### src/rtl/fetch_unit_pkg.sv
// Shared definitions for the instruction-fetch stage: reset vector,
// FSM encodings, queue entry layout and PC increment helper.
package fetch_unit_pkg;

    localparam int          INSTR_WIDTH      = 32;
    localparam logic [31:0] RESET_PC_DEFAULT = 32'h0000_3000;

    localparam logic [1:0]  S_FETCH = 2'd0;
    localparam logic [1:0]  S_FULL  = 2'd1;
    localparam logic [1:0]  S_DROP  = 2'd2;

    typedef struct packed {
        logic [31:0]            pc;
        logic [INSTR_WIDTH-1:0] instr;
    } fetch_entry_t;

    // Sequential next PC; wraps naturally at 32 bits.
    function automatic logic [31:0] pc_plus4(input logic [31:0] p);
        return p + 32'd4;
    endfunction

endpackage

### src/rtl/fetch_unit_if.sv
// Bundle of the fetch stage's PC-register, imem and decode-side signals.
// master = fetch unit, slave = the surrounding pipeline / memory.
interface fetch_unit_if;
    import fetch_unit_pkg::*;

    logic [31:0]            pc;
    logic [31:0]            newPC;
    logic                   redirect;
    logic [31:0]            redirectTarget;
    logic                   imemReq;
    logic [31:0]            imemAddr;
    logic                   imemAck;
    logic [INSTR_WIDTH-1:0] imemRdata;
    logic                   instValid;
    logic [INSTR_WIDTH-1:0] instr;
    logic [31:0]            instPC;
    logic                   instReady;

    modport master (
        input  pc, redirect, redirectTarget, imemAck, imemRdata, instReady,
        output newPC, imemReq, imemAddr, instValid, instr, instPC
    );

    modport slave (
        output pc, redirect, redirectTarget, imemAck, imemRdata, instReady,
        input  newPC, imemReq, imemAddr, instValid, instr, instPC
    );

endinterface

### src/rtl/fetch_unit_buffer.sv
// Two-entry fetch queue of {pc, instr}. slot0 is always the head; when the
// queue drains, slot0 is left untouched so the head outputs hold their
// last value.
module fetch_buffer
    import fetch_unit_pkg::*;
(
    input  logic         clk,
    input  logic         rst_n,
    input  logic         push,
    input  logic         pop,
    input  logic         flush,
    input  fetch_entry_t din,
    output logic [1:0]   count,
    output fetch_entry_t head
);

    fetch_entry_t slot0;
    fetch_entry_t slot1;
    logic         pop_eff;
    logic [1:0]   push_w;
    logic [1:0]   pop_w;

    // A pop against an empty queue is a no-op.
    always_comb begin
        pop_eff = pop && (count != 2'd0);
        push_w  = {1'b0, push};
        pop_w   = {1'b0, pop_eff};
    end

    assign head = slot0;

    // Occupancy and slot storage; flush empties the queue and drops any push.
    always_ff @(posedge clk) begin
        if (!rst_n) begin
            count <= 2'd0;
            slot0 <= '0;
            slot1 <= '0;
        end else if (flush) begin
            count <= 2'd0;
        end else begin
            count <= count + push_w - pop_w;
            if (pop_eff && (count == 2'd2)) begin
                slot0 <= slot1;
            end
            if (push) begin
                if ((count == 2'd0) || ((count == 2'd1) && pop_eff)) begin
                    slot0 <= din;
                end else if (count == 2'd1) begin
                    slot1 <= din;
                end else if ((count == 2'd2) && pop_eff) begin
                    slot1 <= din;
                end
            end
        end
    end

endmodule

### src/rtl/fetch_unit.sv
// Instruction-fetch stage: drives newPC into the external PC register,
// runs the imem req/ack handshake and feeds decode through fetch_buffer.
//
//  state   | meaning
//  --------+-----------------------------------------------------------
//  S_FETCH | requesting imem at pc; ack without redirect pushes a word
//  S_FULL  | queue holds two entries, no request issued
//  S_DROP  | redirected mid-read; hold dropAddr until the stale ack
module fetch_unit
    import fetch_unit_pkg::*;
#(
    parameter logic [31:0] RESET_PC = RESET_PC_DEFAULT
)(
    input  logic         clk,
    input  logic         rst_n,
    fetch_unit_if.master bus
);

    logic [1:0]   state;
    logic [1:0]   state_nxt;
    logic [31:0]  drop_addr;
    logic [31:0]  drop_addr_nxt;

    logic         accept;
    logic         push;
    logic         pop;
    logic         flush;
    logic [1:0]   count;
    logic [1:0]   post_cnt;
    fetch_entry_t din;
    fetch_entry_t head;

    // Handshake decode; reset masks every event so nothing leaks into state.
    always_comb begin
        accept   = rst_n && (state == S_FETCH) && bus.imemAck && !bus.redirect;
        push     = accept;
        pop      = (count != 2'd0) && bus.instReady;
        flush    = rst_n && bus.redirect;
        post_cnt = count + {1'b0, push} - {1'b0, pop};
        din.pc    = bus.pc;
        din.instr = bus.imemRdata;
    end

    fetch_buffer u_buf (
        .clk   (clk),
        .rst_n (rst_n),
        .push  (push),
        .pop   (pop),
        .flush (flush),
        .din   (din),
        .count (count),
        .head  (head)
    );

    // Next-PC select for the PC register; an ack while dropping never advances.
    always_comb begin
        if (!rst_n) begin
            bus.newPC = RESET_PC;
        end else if (bus.redirect) begin
            bus.newPC = bus.redirectTarget;
        end else if (accept) begin
            bus.newPC = pc_plus4(bus.pc);
        end else begin
            bus.newPC = bus.pc;
        end
    end

    // Request/address outputs; the address is frozen on dropAddr in S_DROP.
    always_comb begin
        bus.imemReq  = 1'b0;
        bus.imemAddr = 32'd0;
        if (rst_n) begin
            if (state == S_FETCH) begin
                bus.imemReq  = 1'b1;
                bus.imemAddr = bus.pc;
            end else if (state == S_DROP) begin
                bus.imemReq  = 1'b1;
                bus.imemAddr = drop_addr;
            end
        end
    end

    assign bus.instValid = (count != 2'd0);
    assign bus.instr     = head.instr;
    assign bus.instPC    = head.pc;

    // FSM next-state, in priority order per state.
    always_comb begin
        state_nxt     = state;
        drop_addr_nxt = drop_addr;
        case (state)
            S_FETCH: begin
                if (bus.redirect && !bus.imemAck) begin
                    state_nxt     = S_DROP;
                    drop_addr_nxt = bus.pc;
                end else if (bus.redirect) begin
                    state_nxt = S_FETCH;
                end else if (accept && (post_cnt == 2'd2)) begin
                    state_nxt = S_FULL;
                end
            end
            S_FULL: begin
                if (bus.redirect || pop) begin
                    state_nxt = S_FETCH;
                end
            end
            S_DROP: begin
                if (bus.imemAck) begin
                    state_nxt = S_FETCH;
                end
            end
            default: state_nxt = S_FETCH;
        endcase
    end

    // State registers.
    always_ff @(posedge clk) begin
        if (!rst_n) begin
            state     <= S_FETCH;
            drop_addr <= 32'd0;
        end else begin
            state     <= state_nxt;
            drop_addr <= drop_addr_nxt;
        end
    end

endmodule

### src/flat_wrapper.sv
// flat-port wrapper written by rule: the top's interface ports become plain ports
module fetch_unit_flat import fetch_unit_pkg::*;
#(
    parameter logic [31:0] RESET_PC = RESET_PC_DEFAULT
)
  (clk, rst_n, bus_pc, bus_redirect, bus_redirectTarget, bus_imemAck, bus_imemRdata, bus_instReady, bus_newPC, bus_imemReq, bus_imemAddr, bus_instValid, bus_instr, bus_instPC);
  fetch_unit_if bus_i ();
  input  logic clk;
  input  logic rst_n;
  input wire logic [$bits(bus_i.pc)-1:0] bus_pc;
  input wire logic [$bits(bus_i.redirect)-1:0] bus_redirect;
  input wire logic [$bits(bus_i.redirectTarget)-1:0] bus_redirectTarget;
  input wire logic [$bits(bus_i.imemAck)-1:0] bus_imemAck;
  input wire logic [$bits(bus_i.imemRdata)-1:0] bus_imemRdata;
  input wire logic [$bits(bus_i.instReady)-1:0] bus_instReady;
  output wire logic [$bits(bus_i.newPC)-1:0] bus_newPC;
  output wire logic [$bits(bus_i.imemReq)-1:0] bus_imemReq;
  output wire logic [$bits(bus_i.imemAddr)-1:0] bus_imemAddr;
  output wire logic [$bits(bus_i.instValid)-1:0] bus_instValid;
  output wire logic [$bits(bus_i.instr)-1:0] bus_instr;
  output wire logic [$bits(bus_i.instPC)-1:0] bus_instPC;
  assign bus_i.pc = bus_pc;
  assign bus_i.redirect = bus_redirect;
  assign bus_i.redirectTarget = bus_redirectTarget;
  assign bus_i.imemAck = bus_imemAck;
  assign bus_i.imemRdata = bus_imemRdata;
  assign bus_i.instReady = bus_instReady;
  assign bus_newPC = bus_i.newPC;
  assign bus_imemReq = bus_i.imemReq;
  assign bus_imemAddr = bus_i.imemAddr;
  assign bus_instValid = bus_i.instValid;
  assign bus_instr = bus_i.instr;
  assign bus_instPC = bus_i.instPC;
  fetch_unit #(.RESET_PC(RESET_PC)) u_core (.clk(clk), .rst_n(rst_n), .bus(bus_i));
endmodule
### config.mk
export PLATFORM = asap7
export DESIGN_NAME = fetch_unit_flat
export DESIGN_NICKNAME = d
export VERILOG_FILES = /design/src/rtl/fetch_unit_pkg.sv /design/src/rtl/fetch_unit_if.sv /design/src/rtl/fetch_unit_buffer.sv /design/src/rtl/fetch_unit.sv /design/src/flat_wrapper.sv
export SDC_FILE = /design/constraint.sdc
export NUM_CORES = 1
export LEC_CHECK = 0
export ABC_CLOCK_PERIOD_IN_PS = 464
export BUFFER_PORTS_ARGS = -buffer_cell BUFx2_ASAP7_75t_R
export CORE_UTILIZATION = 56
export CORNER = TC
export CTS_BUF_LIST = BUFx16f_ASAP7_75t_R
export DETAILED_ROUTE_END_ITERATION = 16
export GPL_TIMING_DRIVEN = 0
export PLACE_DENSITY = 0.93
export SETUP_SLACK_MARGIN = 20.0
export SYNTH_ARGS = -nofsm -noshare
export SYNTH_HDL_FRONTEND = slang
export SYNTH_HIERARCHICAL = 1
export SYNTH_MINIMUM_KEEP_SIZE = 0
export SYNTH_SLANG_ARGS = --single-unit
export TNS_END_PERCENT = 10
### constraint.sdc
# times in ps, capacitances in fF
create_clock -name clk -period 464 [get_ports clk]
set_input_delay 69.6 -clock clk [delete_from_list [all_inputs] [get_ports clk]]
set_output_delay 69.6 -clock clk [all_outputs]
set_load 2 [all_outputs]
### asap7_excerpts/config.mk
# From asap7/config.mk (excerpt)
# The design's config.mk overrides what is set with ?=.
export DONT_USE_CELLS          = *x1p*_ASAP7* *xp*_ASAP7*
export DONT_USE_CELLS          += SDF* ICG*
export MIN_ROUTING_LAYER       ?= M2
export MIN_CLK_ROUTING_LAYER   ?= M4
export MAX_ROUTING_LAYER       ?= M7
### asap7_excerpts/tech.lef
# From asap7/lef/asap7_tech_1x_201209.lef (excerpt)
LAYER M1
  TYPE ROUTING ;
  DIRECTION VERTICAL ;
  PITCH 0.036 ;
  WIDTH 0.018 ;
END M1
LAYER M2
  TYPE ROUTING ;
  DIRECTION HORIZONTAL ;
  WIDTH 0.018 ;
  PITCH 0.045 0.036 ;
END M2
LAYER M3
  TYPE ROUTING ;
  DIRECTION VERTICAL ;
  PITCH 0.036 ;
  WIDTH 0.018 ;
END M3
LAYER M4
  TYPE ROUTING ;
  DIRECTION HORIZONTAL ;
  PITCH 0.048 ;
  WIDTH 0.024 ;
END M4
LAYER M5
  TYPE ROUTING ;
  DIRECTION VERTICAL ;
  PITCH 0.048 ;
  WIDTH 0.024 ;
END M5
LAYER M6
  TYPE ROUTING ;
  DIRECTION HORIZONTAL ;
  PITCH 0.064 ;
  WIDTH 0.032 ;
END M6
LAYER M7
  TYPE ROUTING ;
  DIRECTION VERTICAL ;
  PITCH 0.064 ;
  WIDTH 0.032 ;
  TYPE ROUTING ;
  DIRECTION VERTICAL ;
END M7
# From asap7/lef/asap7sc7p5t_28_R_1x_220121a.lef (excerpt)
SITE asap7sc7p5t
  CLASS CORE ;
  SIZE 0.054 BY 0.270 ;
END asap7sc7p5t
### asap7_excerpts/setRC.tcl
# From asap7/setRC.tcl (excerpt)
# kohm/um and fF/um, for estimates until the routed wires are extracted.
set_layer_rc -layer M2 -resistance 4.62311E-02 -capacitance 1.84542E-01
set_layer_rc -layer M3 -resistance 3.63251E-02 -capacitance 1.53955E-01
set_layer_rc -layer M4 -resistance 2.03083E-02 -capacitance 1.89434E-01
set_layer_rc -layer M5 -resistance 1.93005E-02 -capacitance 1.71593E-01
set_layer_rc -layer M6 -resistance 1.18619E-02 -capacitance 1.76146E-01
set_layer_rc -layer M7 -resistance 1.25311E-02 -capacitance 1.47030E-01
set_wire_rc -signal -resistance 3.23151E-02 -capacitance 1.73323E-01
set_wire_rc -clock -resistance 5.13971E-02 -capacitance 1.44549E-01
### asap7_excerpts/cells.lib
/* An excerpt, not the whole library; the values are those that the flow read. It holds, for a
   selection of cell families, the type with the most total area after synthesis of run 1. It also
   covers part of the worst setup path after synthesis of run 1. Delay tables are given for some
   arcs of that path. Further tables are examples, with their first few index points only. Units and
   nominal conditions, the same in each file, are given once. Other cells, attributes and tables are
   omitted. */
/* asap7/lib/NLDM/asap7sc7p5t_AO_RVT_TT_nldm_211120.lib.gz */
library (asap7sc7p5t_AO_RVT_TT_nldm_211120) {
  delay_model : table_lookup;
  capacitive_load_unit (1,ff);
  leakage_power_unit : "1pW";
  time_unit : "1ps";
  voltage_unit : "1V";
  input_threshold_pct_fall : 50;
  input_threshold_pct_rise : 50;
  nom_temperature : 25;
  nom_voltage : 0.7;
  output_threshold_pct_fall : 50;
  output_threshold_pct_rise : 50;
  slew_lower_threshold_pct_fall : 10;
  slew_lower_threshold_pct_rise : 10;
  slew_upper_threshold_pct_fall : 90;
  slew_upper_threshold_pct_rise : 90;
  operating_conditions (PVT_0P7V_25C) {
    process : 1;
    temperature : 25;
    voltage : 0.7;
  }
  cell (AO211x2_ASAP7_75t_R) {
    area : 0.23328;
    leakage_power () {
      value : 187.765;
    }
    pin (Y) {
      direction : output;
      function : "(A1 * A2) + (B) + (C)";
    }
    pin (A1) {
      direction : input;
      capacitance : 0.904652;
    }
    pin (A2) {
      direction : input;
      capacitance : 0.85239;
    }
    pin (B) {
      direction : input;
      capacitance : 0.820134;
    }
    pin (C) {
      direction : input;
      capacitance : 0.859869;
    }
  }
}
/* asap7/lib/NLDM/asap7sc7p5t_INVBUF_RVT_TT_nldm_220122.lib.gz */
library (asap7sc7p5t_INVBUF_RVT_TT_nldm_211120) {
  cell (BUFx2_ASAP7_75t_R) {
    area : 0.0729;
    leakage_power () {
      value : 136.426;
    }
    pin (Y) {
      direction : output;
      function : "A";
    }
    pin (A) {
      direction : input;
      capacitance : 0.534279;
    }
  }
}
/* asap7/lib/NLDM/asap7sc7p5t_OA_RVT_TT_nldm_211120.lib.gz */
library (asap7sc7p5t_OA_RVT_TT_nldm_211120) {
  cell (OA211x2_ASAP7_75t_R) {
    area : 0.11664;
    leakage_power () {
      value : 158.446;
    }
    pin (Y) {
      direction : output;
      function : "(A1 * B * C) + (A2 * B * C)";
    }
    pin (A1) {
      direction : input;
      capacitance : 0.488092;
    }
    pin (A2) {
      direction : input;
      capacitance : 0.516908;
    }
    pin (B) {
      direction : input;
      capacitance : 0.393812;
    }
    pin (C) {
      direction : input;
      capacitance : 0.404454;
    }
  }
}
/* asap7/lib/NLDM/asap7sc7p5t_SEQ_RVT_TT_nldm_220123.lib */
library (asap7sc7p5t_SEQ_RVT_TT_nldm_220123) {
  power_lut_template (passive_power_template_7x1) {
    variable_1 : input_transition_time;
  }
  cell (DFFHQNx1_ASAP7_75t_R) {
    area : 0.2916;
    leakage_power () {
      value : 229.737;
    }
    pin (QN) {
      direction : output;
      function : "IQN";
    }
    pin (CLK) {
      direction : input;
      capacitance : 0.474736;
      internal_power () {
        when : "(!D * !QN)";
        fall_power (passive_power_template_7x1) {
          index_1 ("5, 10");
          values ( \
            "0.573837, 0.570405" \
          );
        }
      }
    }
    pin (D) {
      direction : input;
      capacitance : 0.558822;
    }
    ff (IQN,IQNN) {
      clocked_on : "CLK";
      next_state : "!D";
    }
  }
}
/* asap7/lib/NLDM/asap7sc7p5t_SIMPLE_RVT_TT_nldm_211120.lib.gz */
library (asap7sc7p5t_SIMPLE_RVT_TT_nldm_211120) {
  lu_table_template (delay_template_7x7_x1) {
    variable_1 : input_net_transition;
    variable_2 : total_output_net_capacitance;
  }
  cell (AND2x2_ASAP7_75t_R) {
    area : 0.08748;
    pin (Y) {
      direction : output;
      function : "(A * B)";
      timing () {
        related_pin : "B";
        timing_sense : positive_unate;
        timing_type : combinational;
        cell_rise (delay_template_7x7_x1) {
          index_1 ("5, 10, 20, 40, 80, 160, 320");
          index_2 ("1.44, 2.88, 5.76, 11.52, 23.04, 46.08, 92.16");
          values ( \
            "19.3874, 22.9997, 29.2926, 41.028, 63.9819, 109.645, 200.823", \
            "21.042, 24.6474, 30.9179, 42.684, 65.5665, 111.298, 202.421", \
            "24.0901, 27.6689, 33.958, 45.7099, 68.6626, 114.338, 205.529", \
            "29.1856, 32.8519, 39.2134, 50.9233, 73.883, 119.549, 210.757", \
            "35.9253, 39.6315, 46.0417, 57.8838, 80.9535, 126.654, 217.862", \
            "44.7857, 48.6958, 55.1477, 66.9493, 90.0904, 136.087, 227.247", \
            "55.5272, 59.9823, 66.7524, 78.5316, 101.355, 147.208, 238.648" \
          );
        }
      }
    }
    pin (A) {
      direction : input;
      capacitance : 0.483326;
    }
    pin (B) {
      direction : input;
      capacitance : 0.526322;
    }
  }
  cell (OR3x1_ASAP7_75t_R) {
    area : 0.08748;
    pin (Y) {
      direction : output;
      function : "(A) + (B) + (C)";
      timing () {
        related_pin : "C";
        timing_sense : positive_unate;
        timing_type : combinational;
        cell_fall (delay_template_7x7_x1) {
          index_1 ("5, 10, 20, 40, 80, 160, 320");
          index_2 ("0.72, 1.44, 2.88, 5.76, 11.52, 23.04, 46.08");
          values ( \
            "27.9606, 31.5357, 37.4773, 47.77, 66.8839, 104.335, 178.991", \
            "29.074, 32.6708, 38.621, 48.8835, 68.0187, 105.477, 180.134", \
            "31.1625, 34.7543, 40.6799, 50.9759, 70.111, 107.56, 182.219", \
            "34.8504, 38.4776, 44.4442, 54.7112, 73.8859, 111.315, 185.969", \
            "40.131, 43.9123, 50.0861, 60.5315, 79.814, 117.305, 191.944", \
            "47.9471, 51.9898, 58.5046, 69.3361, 88.8213, 126.511, 201.259", \
            "60.1479, 64.6324, 71.6151, 82.9485, 102.859, 140.383, 215.225" \
          );
        }
      }
    }
    pin (A) {
      direction : input;
      capacitance : 0.591509;
    }
    pin (B) {
      direction : input;
      capacitance : 0.553062;
    }
    pin (C) {
      direction : input;
      capacitance : 0.553348;
    }
  }
}
* Yosys cells after proc, flatten, opt, wreduce, memory -nomap -nowiden
Cells that the tools add are included.
Word-level totals: register bits 164, input bits 101, logic and storage cells 64
Operators by class: $add $sub $neg 4, equal/unequal tests 8, muxes and demuxes 20, bitwise logic cells 3, reduce and logical (&&, ||, !) cells 22
Operator list (number):
- $mux W64 | 5
- $mux W32 | 6
- $add A32 B3 Y32 const B | 1
- $logic_and A1 B1 Y1 | 10
- $mux W2 | 5
- $eq A2 B2 Y1 const B | 3
- $pmux W2 S3 | 1
- $eq A2 B1 Y1 const B | 2
- $logic_not A2 Y1 | 2
- $ne A4 B4 Y1 const B | 1
- $reduce_and A4 Y1 | 1
- $reduce_bool A2 Y1 | 2
- $sub A2 B1 Y2 | 2
- $mux W1 | 3
- $not A1 Y1 | 3
- $reduce_and A3 Y1 | 1
- $add A2 B1 Y2 | 1
- $logic_not A1 Y1 | 2
- $logic_or A1 B1 Y1 | 2
- $ne A2 B1 Y1 const B | 1
- $ne A2 B2 Y1 const B | 1
- $reduce_and A2 Y1 | 1
- $reduce_or A2 Y1 | 1

* Depth between registers and ports, before layout
Gate-level depths: netlist of run 1.
depth after elaboration 12, depth in mapped cells 10, depth with buffers taken out 7

* Hierarchy
Netlist of run 1, hierarchy kept.
By module, submodules not included:
- fetch_buffer | times used 1, cells each 683, area an instance 94.930 um^2
- fetch_unit | times used 1, cells each 348, area an instance 42.967 um^2

* Least setup slack after synthesis of run 1
No wires, ideal clock.
path type register -> register, from reg u_core.u_buf.count[1], to reg u_core/u_buf/slot1[10] (netlist name), arrival 367.2 ps, required time 443.9 ps, slack 76.7 ps, cell stages (with the launch flop) 11, path buffers 3, clock period less this slack 387.3 ps, path through DFFHQNx1 > INVx1 > BUFx2 > OR2x2 > AND2x2 > INVx1 > OR3x1 > BUFx6f > AOI21x1 > BUFx6f > OA211x2
Between the ends: word-level cells in the longest chain between the ends 7, elaborated cells between the ends (all ways) 13, those cells by class eq/ne: 2; mux: 1; bitwise: 1; reduce/logical: 9
Ends and longest elaborated chain:
- start: declaration | line fetch_unit_buffer.sv:13 | output logic [1:0] count,
- start signal: assignment | line fetch_unit_buffer.sv:41 | count <= count + push_w - pop_w;
- $reduce_bool A2 Y1 *
- net bus_instValid | line flat_wrapper.sv:19 | output wire logic [$bits(bus_i.instValid)-1:0] bus_instValid;
- $logic_and A1 B1 Y1 * | line fetch_unit.sv:37 | pop = (count != 2'd0) && bus.instReady;
- net u_core.pop | line fetch_unit.sv:26 | logic pop;
- $logic_and A1 B1 Y1 * | line fetch_unit_buffer.sv:25 | pop_eff = pop && (count != 2'd0);
- $logic_and A1 B1 Y1 | line fetch_unit_buffer.sv:46 | if ((count == 2'd0) || ((count == 2'd1) && pop_eff)) begin
- $logic_or A1 B1 Y1 | line fetch_unit_buffer.sv:46
- $not A1 Y1 (no line)
- $reduce_and A4 Y1 (no line) *
- end signal: assignment | line fetch_unit_buffer.sv:49 | slot1 <= din;
- end signal: assignment | line fetch_unit_buffer.sv:51 | slot1 <= din;
- end: declaration | line fetch_unit_buffer.sv:18 | fetch_entry_t slot1;
Mark *: on every way through the listed nets, which the timed path passes. The rest lies on a longest branch. A chain may end at the register's enable or synchronous reset.

* Worst setup path after layout of run 1
from reg u_core.u_buf.count[1], to reg u_core/u_buf/slot1[38] (netlist name)
Between the ends: word-level cells in the longest chain between the ends 7, elaborated cells between the ends (all ways) 13, those cells by class eq/ne: 2; mux: 1; bitwise: 1; reduce/logical: 9
Ends and longest elaborated chain (line):
- $reduce_bool A2 Y1 * | fetch_unit.sv:37
- $logic_and A1 B1 Y1 * | fetch_unit.sv:37
- net u_core.pop | fetch_unit.sv:26
- $logic_and A1 B1 Y1 * | fetch_unit_buffer.sv:25
- $logic_and A1 B1 Y1 | fetch_unit_buffer.sv:46
- $logic_or A1 B1 Y1 | fetch_unit_buffer.sv:46
- $not A1 Y1 (no line)
- $reduce_and A4 Y1 (no line) *
Marked as above.

* The excerpt's cells in the synthesized netlist of run 1
Instances and area:
- DFFHQNx1 | number 164, area 47.822 um^2
- OA211x2 | number 195, area 22.745 um^2
- AO211x2 | number 64, area 14.930 um^2
- BUFx2 | number 103, area 7.509 um^2
- OR3x1 | number 66, area 5.774 um^2
- AND2x2 | number 13, area 1.137 um^2
- other types (29) | number 426, area 37.981 um^2
- total | number 1031, area 137.898 um^2

* Cell delays on the worst setup path before layout of run 1
No wires, ideal clock.
Start of the path: path type register -> register, launch clock arrival 0.0 ps
Arc by arc:
- DFFHQNx1 | pins CLK -> QN, transitions rise -> fall, input transition 0.0 ps, fanout 6, output load 3.72 fF, cell delay 60.8 ps, arrival at the output 60.8 ps
- INVx1 | pins A -> Y, transitions fall -> rise, input transition 40.3 ps, fanout 6, output load 3.29 fF, cell delay 30.0 ps, arrival at the output 90.8 ps
- BUFx2 | pins A -> Y, transitions rise -> rise, input transition 37.1 ps, fanout 12, output load 6.79 fF, cell delay 38.4 ps, arrival at the output 129.2 ps
- OR2x2 | pins B -> Y, transitions rise -> rise, input transition 33.7 ps, fanout 2, output load 2.53 fF, cell delay 29.3 ps, arrival at the output 158.5 ps
- AND2x2 | pins B -> Y, transitions rise -> rise, input transition 16.0 ps, fanout 8, output load 4.93 fF, cell delay 30.9 ps, arrival at the output 189.5 ps
- INVx1 | pins A -> Y, transitions rise -> fall, input transition 26.6 ps, fanout 2, output load 1.12 fF, cell delay 13.2 ps, arrival at the output 202.7 ps
- OR3x1 | pins C -> Y, transitions fall -> fall, input transition 14.2 ps, fanout 2, output load 1.74 fF, cell delay 34.8 ps, arrival at the output 237.4 ps
- BUFx6f | pins A -> Y, transitions fall -> fall, input transition 19.3 ps, fanout 10, output load 7.40 fF, cell delay 24.3 ps, arrival at the output 261.7 ps
- AOI21x1 | pins A1 -> Y, transitions fall -> rise, input transition 13.2 ps, fanout 10, output load 9.28 fF, cell delay 45.5 ps, arrival at the output 307.2 ps
- BUFx6f | pins A -> Y, transitions rise -> rise, input transition 85.4 ps, fanout 10, output load 5.17 fF, cell delay 34.2 ps, arrival at the output 341.4 ps
- OA211x2 | pins A2 -> Y, transitions rise -> rise, input transition 14.4 ps, fanout 1, output load 0.56 fF, cell delay 25.8 ps, arrival at the output 367.2 ps
At the end point: arrival 367.2 ps, required time 443.9 ps, slack 76.7 ps

==> metrics.md, run 1 <==
| Metric | Value |
|---|---|
| Number of global-route vias before repair | approximately 11000 |
| Drt initial violations | roughly 460 |
| Setup crit end kind | flip-flop |
| Critical path class | flip-flop to flip-flop |
| Crit-path slowest cell | DFFHQNx1 |
| Final clock skew | approximately 6.1 ps |
| Min-Delay Endpoint | u_core/u_buf/count[0]$_SDFF_PP0_ |
| Peak fanout along the critical path | 12 |
| Power per cell area | around 6600 nW/µm² |
| First-pass GRT wire length | between 5 and 6 mm |
| Pre-Repair DR Iteration Count | 5 |
| Vias per cell | around 8.3 |
| Initial Util | a little under three fifths |
| Core ar. | 241 µm² |
| CTS tree | done |
| # Max-Cap Violations | 0 |
| Final hold violation count | 0 |
| Cell count after synthesis | between 1000 and 1500 |
| Yosys top cell area share | 34.7% |
| Most frequent cells in the layout | BUFx2, OA211x2, DFFHQNx1 |
| Setup TNS Final | 0 ps |
| # diodes | 0 |
| Final #Nets | between 1000 and 1500 |
| Period utilization | between 90% and 100% |
| HPWL Detailed | around 2.6 mm |
| Post_cts resized | 0 |
| Worst Path Arrival | 472 ps |
| Antenna viol nets, final | 0 |
| Crit path buffers/inverters | 4 |
| Sw Pwr | around 0.00029 W |
| Cell area after synthesis | 138 µm² |
| DIE HEIGHT | roughly 18 µm |
| CP cell instances | INVx1, BUFx2, OR2x2, AND2x2, NOR2x1, NAND2x1, BUFx2, BUFx2, AO211x2, OA211x2 |
| FF-to-FF path depth | 10 |
| Die X-Extent | approximately 18 µm |
| Ports | 231 |
| H-tree levels | 4 |
| Row count | 57 |
| Hold path cells | 2 |
| Worst Path Required | around 510 ps |
| Total global-route track usage | 13.1% |
| Power consumption | 0.00109 W |
| Die area | between 300 and 400 µm² |
| Outcome | finished clean |
| Filler instances | around 1200 |
| Reg power frac | around 41% |
| Synthesized area per cell | approximately 0.13 µm² |
| Post-synthesis sequential area ratio | between 30% and 40% |
| Int Pwr | about 0.0008 W |
| CP max stage delay | approximately 67 ps |
| P&R area growth vs syn | 19.8% |
| Clock transition at path regs | ~12 ps |
| Final core utilization | between 60% and 70% |
| Slew HR | 72.4% |
| Vias after detailed routing | between 10000 and 15000 |
| Tmin final | around 430 ps |
| Startpoint of the worst register-to-register path | u_core/u_buf/count[1]$_SDFF_PP0_ |
| FF-to-FF setup slack | between 30 and 40 ps |
| Reg2Reg Capture Point | u_core/u_buf/slot1[38]$_SDFFE_PN0P_ |
| LEAKAGE | 160 nW |
| Total congestion overflow | 0 |
| Yosys reg bits | around 160 |
| Peak VDD IR | about 4.4 mV |
| CTS Buffer Depth | 2 |
| Actual slew at the worst max-slew pin | around 88 ps |
| Port bufs | 229 |
| DR DRC count | 0 |
| CTS buffer count | 17 |
| Power share of the combinational group | ~16% |
| CP dominant cell by count | BUFx2 |
| Top delay family on crit path | buffers and inverters |
| Most common cell after layout, fill and taps aside | BUFx2 |
| Root Buffer Master | BUFx16f |
| Final setup violation count | 0 |
| Synth Warn # | 34 |
| Wire length per cell | 2.53 µm |
| Sw Share | a little over a quarter |
| Hold Path Class | primary input to flip-flop |
| Post-Route WL | 3.56 mm |
| Clock sink count | approximately 160 |
| Latest clock arrival within the worst-skew pair | about 61 ps |
| Yosys top cell by area | DFFHQNx1 |
| CP startpoint kind | flip-flop |
| Largest net degree at the start of global routing | 17 |
| HP Start | rst_n |
| RSZ-0062 raised after global routing | no |
| Synthesized Nets | 1132 |
| GP Congestion | between 0.5 and 0.6 |
| Fmax | about 2300 MHz |
| Layout cell share with drive strength beyond 1 | between 50% and 60% |
| Slew Viols, Final | 0 |
| Ranking of synthesized cells by area | DFFHQNx1, OA211x2, AO211x2, AO32x1, BUFx2 |
| Yosys cell types | 35 |
| Clock power frac | a little over two fifths |
==> worst reg2reg max path: stages (launching register included) <==
cell and delay, ps:
DFFHQNx1 67, INVx1 39, BUFx2 46, OR2x2 31, AND2x2 32, NOR2x1 20
NAND2x1 21, BUFx2 45, BUFx2 49, AO211x2 36, OA211x2 27
==> sequential cells by signal, indices dropped and copies added (netlist names) <==
name / cells
u_core/u_buf/slot1: 64
u_core/u_buf/head: 64
u_core/drop_addr: 32
u_core/u_buf/count: 2
u_core/state: 2
==> power groups by stage <==
stage	Sequential (W)	Combinational, W	Clock (W)
finish	0.000450	0.000170	0.000466
global route	0.000450	0.000176	0.000480
CTS	0.000450	0.000169	0.000467
detailed placement	0.000461	0.000168	0
global placement	0.000461	0.000167	0
floorplan	0.000461	0.000108	0
==> layer usage <==
layer	vias up	part of all wire, %	global-route usage [%]	wire, µm
M7	-	0	0	0
M1	4291	-	-	-
M3	1073	49	26.9	1750
M2	6096	34	29.1	1200
M6	0	0.028	0	1
M5	4	3.8	3.55	134
M4	161	13	4.11	467
==> kinds of logic (layout without fill, tap and decap cells) <==
logic type / count (synthesis) / after routing / share of synthesized area [%]
buffers and inverters: 261 / 524 / 11.2
XOR/XNOR: 25 / 25 / 2.97
AND/OR/NAND/NOR: 210 / 210 / 14.1
flip-flops: 164 / 164 / 34.7
AO/OA/AOI/OAI: 371 / 371 / 37.0
==> cell type report <==
class                           count  area [µm²]  share of cell area (%)
Inverter                          147        6.44                    3.90
Tap cell                          114        3.32                    2.01
Timing Repair Buffer              231        16.9                    10.2
Multi-Input combinational cell    606        74.6                    45.2
Clock inverter                     14        1.27                   0.768
Clock buffer                       18        5.77                    3.50
Sequential cell                   164        47.8                    28.9
Buffer                            114        9.03                    5.46
==> worst max path at each step <==
stage,end,cells after the start,slack (ps),from
after floorplan,u_core/u_buf/slot1[10]$_SDFFE_PN0P_,10,77,u_core/u_buf/count[1]$_SDFF_PP0_
after global placement,u_core/u_buf/slot1[17]$_SDFFE_PN0P_,10,24,u_core/u_buf/count[1]$_SDFF_PP0_
after detailed placement,u_core/u_buf/slot1[10]$_SDFFE_PN0P_,10,23,u_core/u_buf/count[1]$_SDFF_PP0_
after CTS,u_core/u_buf/slot1[54]$_SDFFE_PN0P_,10,22,u_core/u_buf/count[1]$_SDFF_PP0_
after global routing,u_core/u_buf/slot1[6]$_SDFFE_PN0P_,10,27,u_core/u_buf/count[1]$_SDFF_PP0_
final,u_core/u_buf/slot1[38]$_SDFFE_PN0P_,10,37,u_core/u_buf/count[1]$_SDFF_PP0_
==> stage by stage <==
step | instance area [µm²] | hold WS [ps] | worst slack [ps] | instances
finish | 165 | 41.3 | 36.6 | 1408
global route | 165 | 38.8 | 27.4 | 1408
CTS | 165 | 38.8 | 22.0 | 1406
detailed placement | 158 | 75.3 | 22.5 | 1374
global placement | 158 | 74.9 | 24.3 | 1374
floorplan | 138 | 74.1 | 76.7 | 1031
==> Yosys cell counts (all sizes together) <==
cell type	instances
AND2	13
XNOR2	7
AND4	24
NOR2	1
OR4	3
OA31	1
AO32	67
AND5	10
INV	147
BUF	114
NAND2	72
OAI21	1
AOI211	2
AO21	10
OR3	66
DFFHQN	164
NAND3	1
AO22	20
AO211	64
NOR3	2
OA21	7
AOI21	4
OA211	195
AND3	17
OR2	1
XOR2	18
==> timing repair <==
| item | 4_1_cts | 5_1_grt |
|---|---|---|
| setup buffers | 0 | 2 |
| hold buffers | 0 | 0 |
| setup endpoints to repair | 0 | 60 |
No activity file was read; power rests on OpenSTA's default activity.
==> inputs of run 2 (changes only) <==
==> constraint.sdc (replaced) <==
# times in ps, capacitances in fF
create_clock -name clk -period 464 [get_ports clk]
set_input_delay 139.2 -clock clk [delete_from_list [all_inputs] [get_ports clk]]
set_output_delay 139.2 -clock clk [all_outputs]
set_load 2 [all_outputs]
==> run 2 against run 1 <==
  * The flow now finishes with violations (negative setup slack)
  * Combinational power up 8%
  * Non-clock buffer count is 16 higher
  * First-iteration DRC count down 18%
  * Flip-flop and latch count unchanged
  * Global-route usage up 0.74 points
  * Critical path type is now primary input to primary output
==> metrics.md, run 2 (synthesis results as in run 1) <==
| Metric | Value |
|---|---|
| FF-to-FF setup slack | 37 ps (about the same) |
| Hold path cells | 2 (unchanged) |
| H-tree levels | 4 (unchanged) |
| DIE HEIGHT | 17.7 µm (unchanged) |
| CP startpoint kind | primary input (was flip-flop) |
| Dpl cell area | 158 µm² (about the same) |
| Clock transition at path regs | 12 ps (about the same) |
| Post-Route WL | 3.72 mm (was 3.56 mm) |
| Hold buffer count at cts | 0 (unchanged) |
| Die X-Extent | 17.7 µm (unchanged) |
| Crit-path slowest cell | AND4x2 (was DFFHQNx1) |
| Final core utilization | 70.6% (was 68.5%) |
| P&R area growth vs syn | 23.4% (was 19.8%) |
| Die area | 313 µm² (unchanged) |
| Actual slew at the worst max-slew pin | 119 ps (was 88.3 ps) |
| Layout cell share with drive strength beyond 1 | 55.2% (was 53.3%) |
| Number of global-route vias before repair | 10745 (was 10623) |
| Most common cell after layout, fill and taps aside | BUFx2 (unchanged) |
| Outcome | finished, violations left (was finished clean) |
| Peak VDD IR | 4.43 mV (was 4.35 mV) |
| CTS buffer count | 17 (unchanged) |
| RSZ-0062 raised after global routing | yes (was no) |
| CTS Buffer Depth | 2 (unchanged) |
| Violated checks | negative setup slack |
| CP max stage delay | 47 ps (was 67 ps) |
| Clock sink count | 164 (unchanged) |
| Hold Path Class | flip-flop to flip-flop (was primary input to flip-flop) |
| Worst Path Required | 325 ps (was 509 ps) |
| HPWL Detailed | 2.66 mm (was 2.61 mm) |
| Initial Util | 57.2% (unchanged) |
| Total global-route track usage | 13.8% (was 13.1%) |
| Critical path class | primary input to primary output (was flip-flop to flip-flop) |
| Power per cell area | 6380 nW/µm² (was 6580 nW/µm²) |
| Final WS setup | -57.5 ps (was 36.6 ps) |
| CTS tree | done (unchanged) |
| Setup crit end kind | primary output (was flip-flop) |
| Root Buffer Master | BUFx16f (unchanged) |
| Crit path buffers/inverters | 2 (was 4) |
| Top delay family on crit path | simple AND/OR/NAND/NOR gates (was buffers and inverters) |
| FF+latch area | 47.8 µm² (about the same) |
| Vias after detailed routing | 11902 (was 11625) |
| Most frequent cells in the layout | BUFx2, OA211x2, DFFHQNx1 (unchanged) |
| HP Start | u_core/u_buf/slot1[44]$_SDFFE_PN0P_ (was rst_n) |
| # Max-Cap Violations | 0 (unchanged) |
| Tmin final | 522 ps (was 427 ps) |
| Slew Viols, Final | 0 (unchanged) |
| GP Congestion | 0.574 (was 0.590) |
| # diodes | 0 (unchanged) |
| Row count | 57 (unchanged) |
| LEAKAGE | 169 nW (was 160 nW) |
| Final clock skew | 5.41 ps (was 6.11 ps) |
| Port bufs | 229 (unchanged) |
| CP cell instances | BUFx2, AND4x2, AND4x2, AND4x2, AND3x1, OA31x2, BUFx3 (was INVx1, BUFx2, OR2x2, AND2x2, NOR2x1, NAND2x1, BUFx2, BUFx2, AO211x2, OA211x2) |
| Reg2Reg Capture Point | u_core/u_buf/slot1[10]$_SDFFE_PN0P_ (was u_core/u_buf/slot1[38]$_SDFFE_PN0P_) |
| Min-Delay Endpoint | u_core/u_buf/slot1[44]$_SDFFE_PN0P_ (was u_core/u_buf/count[0]$_SDFF_PP0_) |
| Peak fanout along the critical path | 10 (was 12) |
| Filler instances | 1140 (was 1208) |
| Wire length per cell | 2.62 µm (was 2.53 µm) |
| Slew HR | 62.7% (was 72.4%) |
| Largest net degree at the start of global routing | 17 (unchanged) |
| DR DRC count | 0 (unchanged) |
| CP dominant cell by count | AND4x2 (was BUFx2) |
| Final setup violation count | 30 (was 0) |
| Final hold violation count | 0 (unchanged) |
| Period utilization | 112% (was 92.1%) |
| Area of the multi-input gates | 75.6 µm² (was 74.6 µm²) |
| Antenna viol nets, final | 0 (unchanged) |
| FF-to-FF path depth | 10 (unchanged) |
| Startpoint of the worst register-to-register path | u_core/u_buf/count[1]$_SDFF_PP0_ (unchanged) |
| First-pass GRT wire length | 5.68 mm (was 5.39 mm) |
| Final #Nets | 1398 (was 1382) |
| Ports | 231 (unchanged) |
| Latest clock arrival within the worst-skew pair | 59 ps (was 61 ps) |
| Post-route cell area | 170 µm² (was 165 µm²) |
| Worst Path Arrival | 382 ps (was 472 ps) |
| Core ar. | 241 µm² (unchanged) |
| Vias per cell | 8.36 (was 8.26) |
| Pre-Repair DR Iteration Count | 4 (was 5) |
| Total congestion overflow | 0 (unchanged) |
| Fmax | 1920 MHz (was 2340 MHz) |
| Drt initial violations | 375 (was 457) |
-- run 2: layout make-up --
cell class / count / area share, %
Timing Repair Buffer: 247 / 12.1
Buffer: 114 / 5.66
Clock inverter: 15 / 0.686
Sequential cell: 164 / 28.1
Inverter: 147 / 3.81
Clock buffer: 17 / 3.21
Multi-Input combinational cell: 606 / 44.4
Tap cell: 114 / 1.95
-- run 2: repair_timing --
action | 4_1_cts | 5_1_grt
setup buffers | 15 | 2
setup endpoints to repair | 83 | 91
gates resized for setup | 81 | 14
pin swaps | 23 | 5
cloned | 1 | 0
-- run 2: per-stage QoR --
step / hold WS, ps / power [W] / cells / setup WS (ps) / setup TNS [ps]
6_report: 76.1 / 0.00109 / 1424 / -57.5 / -1187
5_1_grt: 76.5 / 0.00111 / 1424 / -61.1 / -1291
4_1_cts: 75.7 / 0.00108 / 1422 / -53.2 / -1105
3_5_place_dp: 75.3 / 0.000631 / 1374 / -85.8 / -1829
3_3_place_gp: 75.0 / 0.000629 / 1374 / -84.4 / -1799
2_1_floorplan: 74.1 / 0.000569 / 1031 / -15.3 / -112
-- run 2: routing by layer --
| metal | vias up | part of all wire, % | GRT usage [%] | wire length, µm |
|---|---|---|---|---|
| M4 | 175 | 13 | 3.81 | 487 |
| M7 | - | 0 | 0 | 0 |
| M2 | 6267 | 33 | 31.2 | 1240 |
| M3 | 1134 | 50 | 28.4 | 1850 |
| M1 | 4324 | - | - | - |
| M6 | 0 | 0 | 0 | 0 |
| M5 | 2 | 3.8 | 3.76 | 143 |
-- run 2: report_power, final --
group / switching [W] / total, W / internal, W
Clock: 0.000188 / 0.000452 / 0.000263
Combinational: 0.0000913 / 0.000183 / 0.0000920
Sequential: 0.00000778 / 0.000450 / 0.000443
-- run 2: worst max path at each step --
stage / from / end / cells after the start
after global placement: bus_pc[7] / bus_newPC[31] / 7
final: bus_pc[13] / bus_newPC[31] / 7
after floorplan: bus_pc[6] / bus_newPC[31] / 6
after global routing: bus_pc[2] / bus_newPC[31] / 8
after CTS: bus_pc[6] / bus_newPC[31] / 8
after detailed placement: bus_pc[7] / bus_newPC[31] / 7
-- run 2: worst reg2reg max path: cells and delay by family (launching register included) --
family / cells / stage delay [ps]
AOI/OAI and AO/OA: 2 / 90
buffers and inverters: 5 / 147
DFF: 1 / 74
and+or+nand+nor: 3 / 101
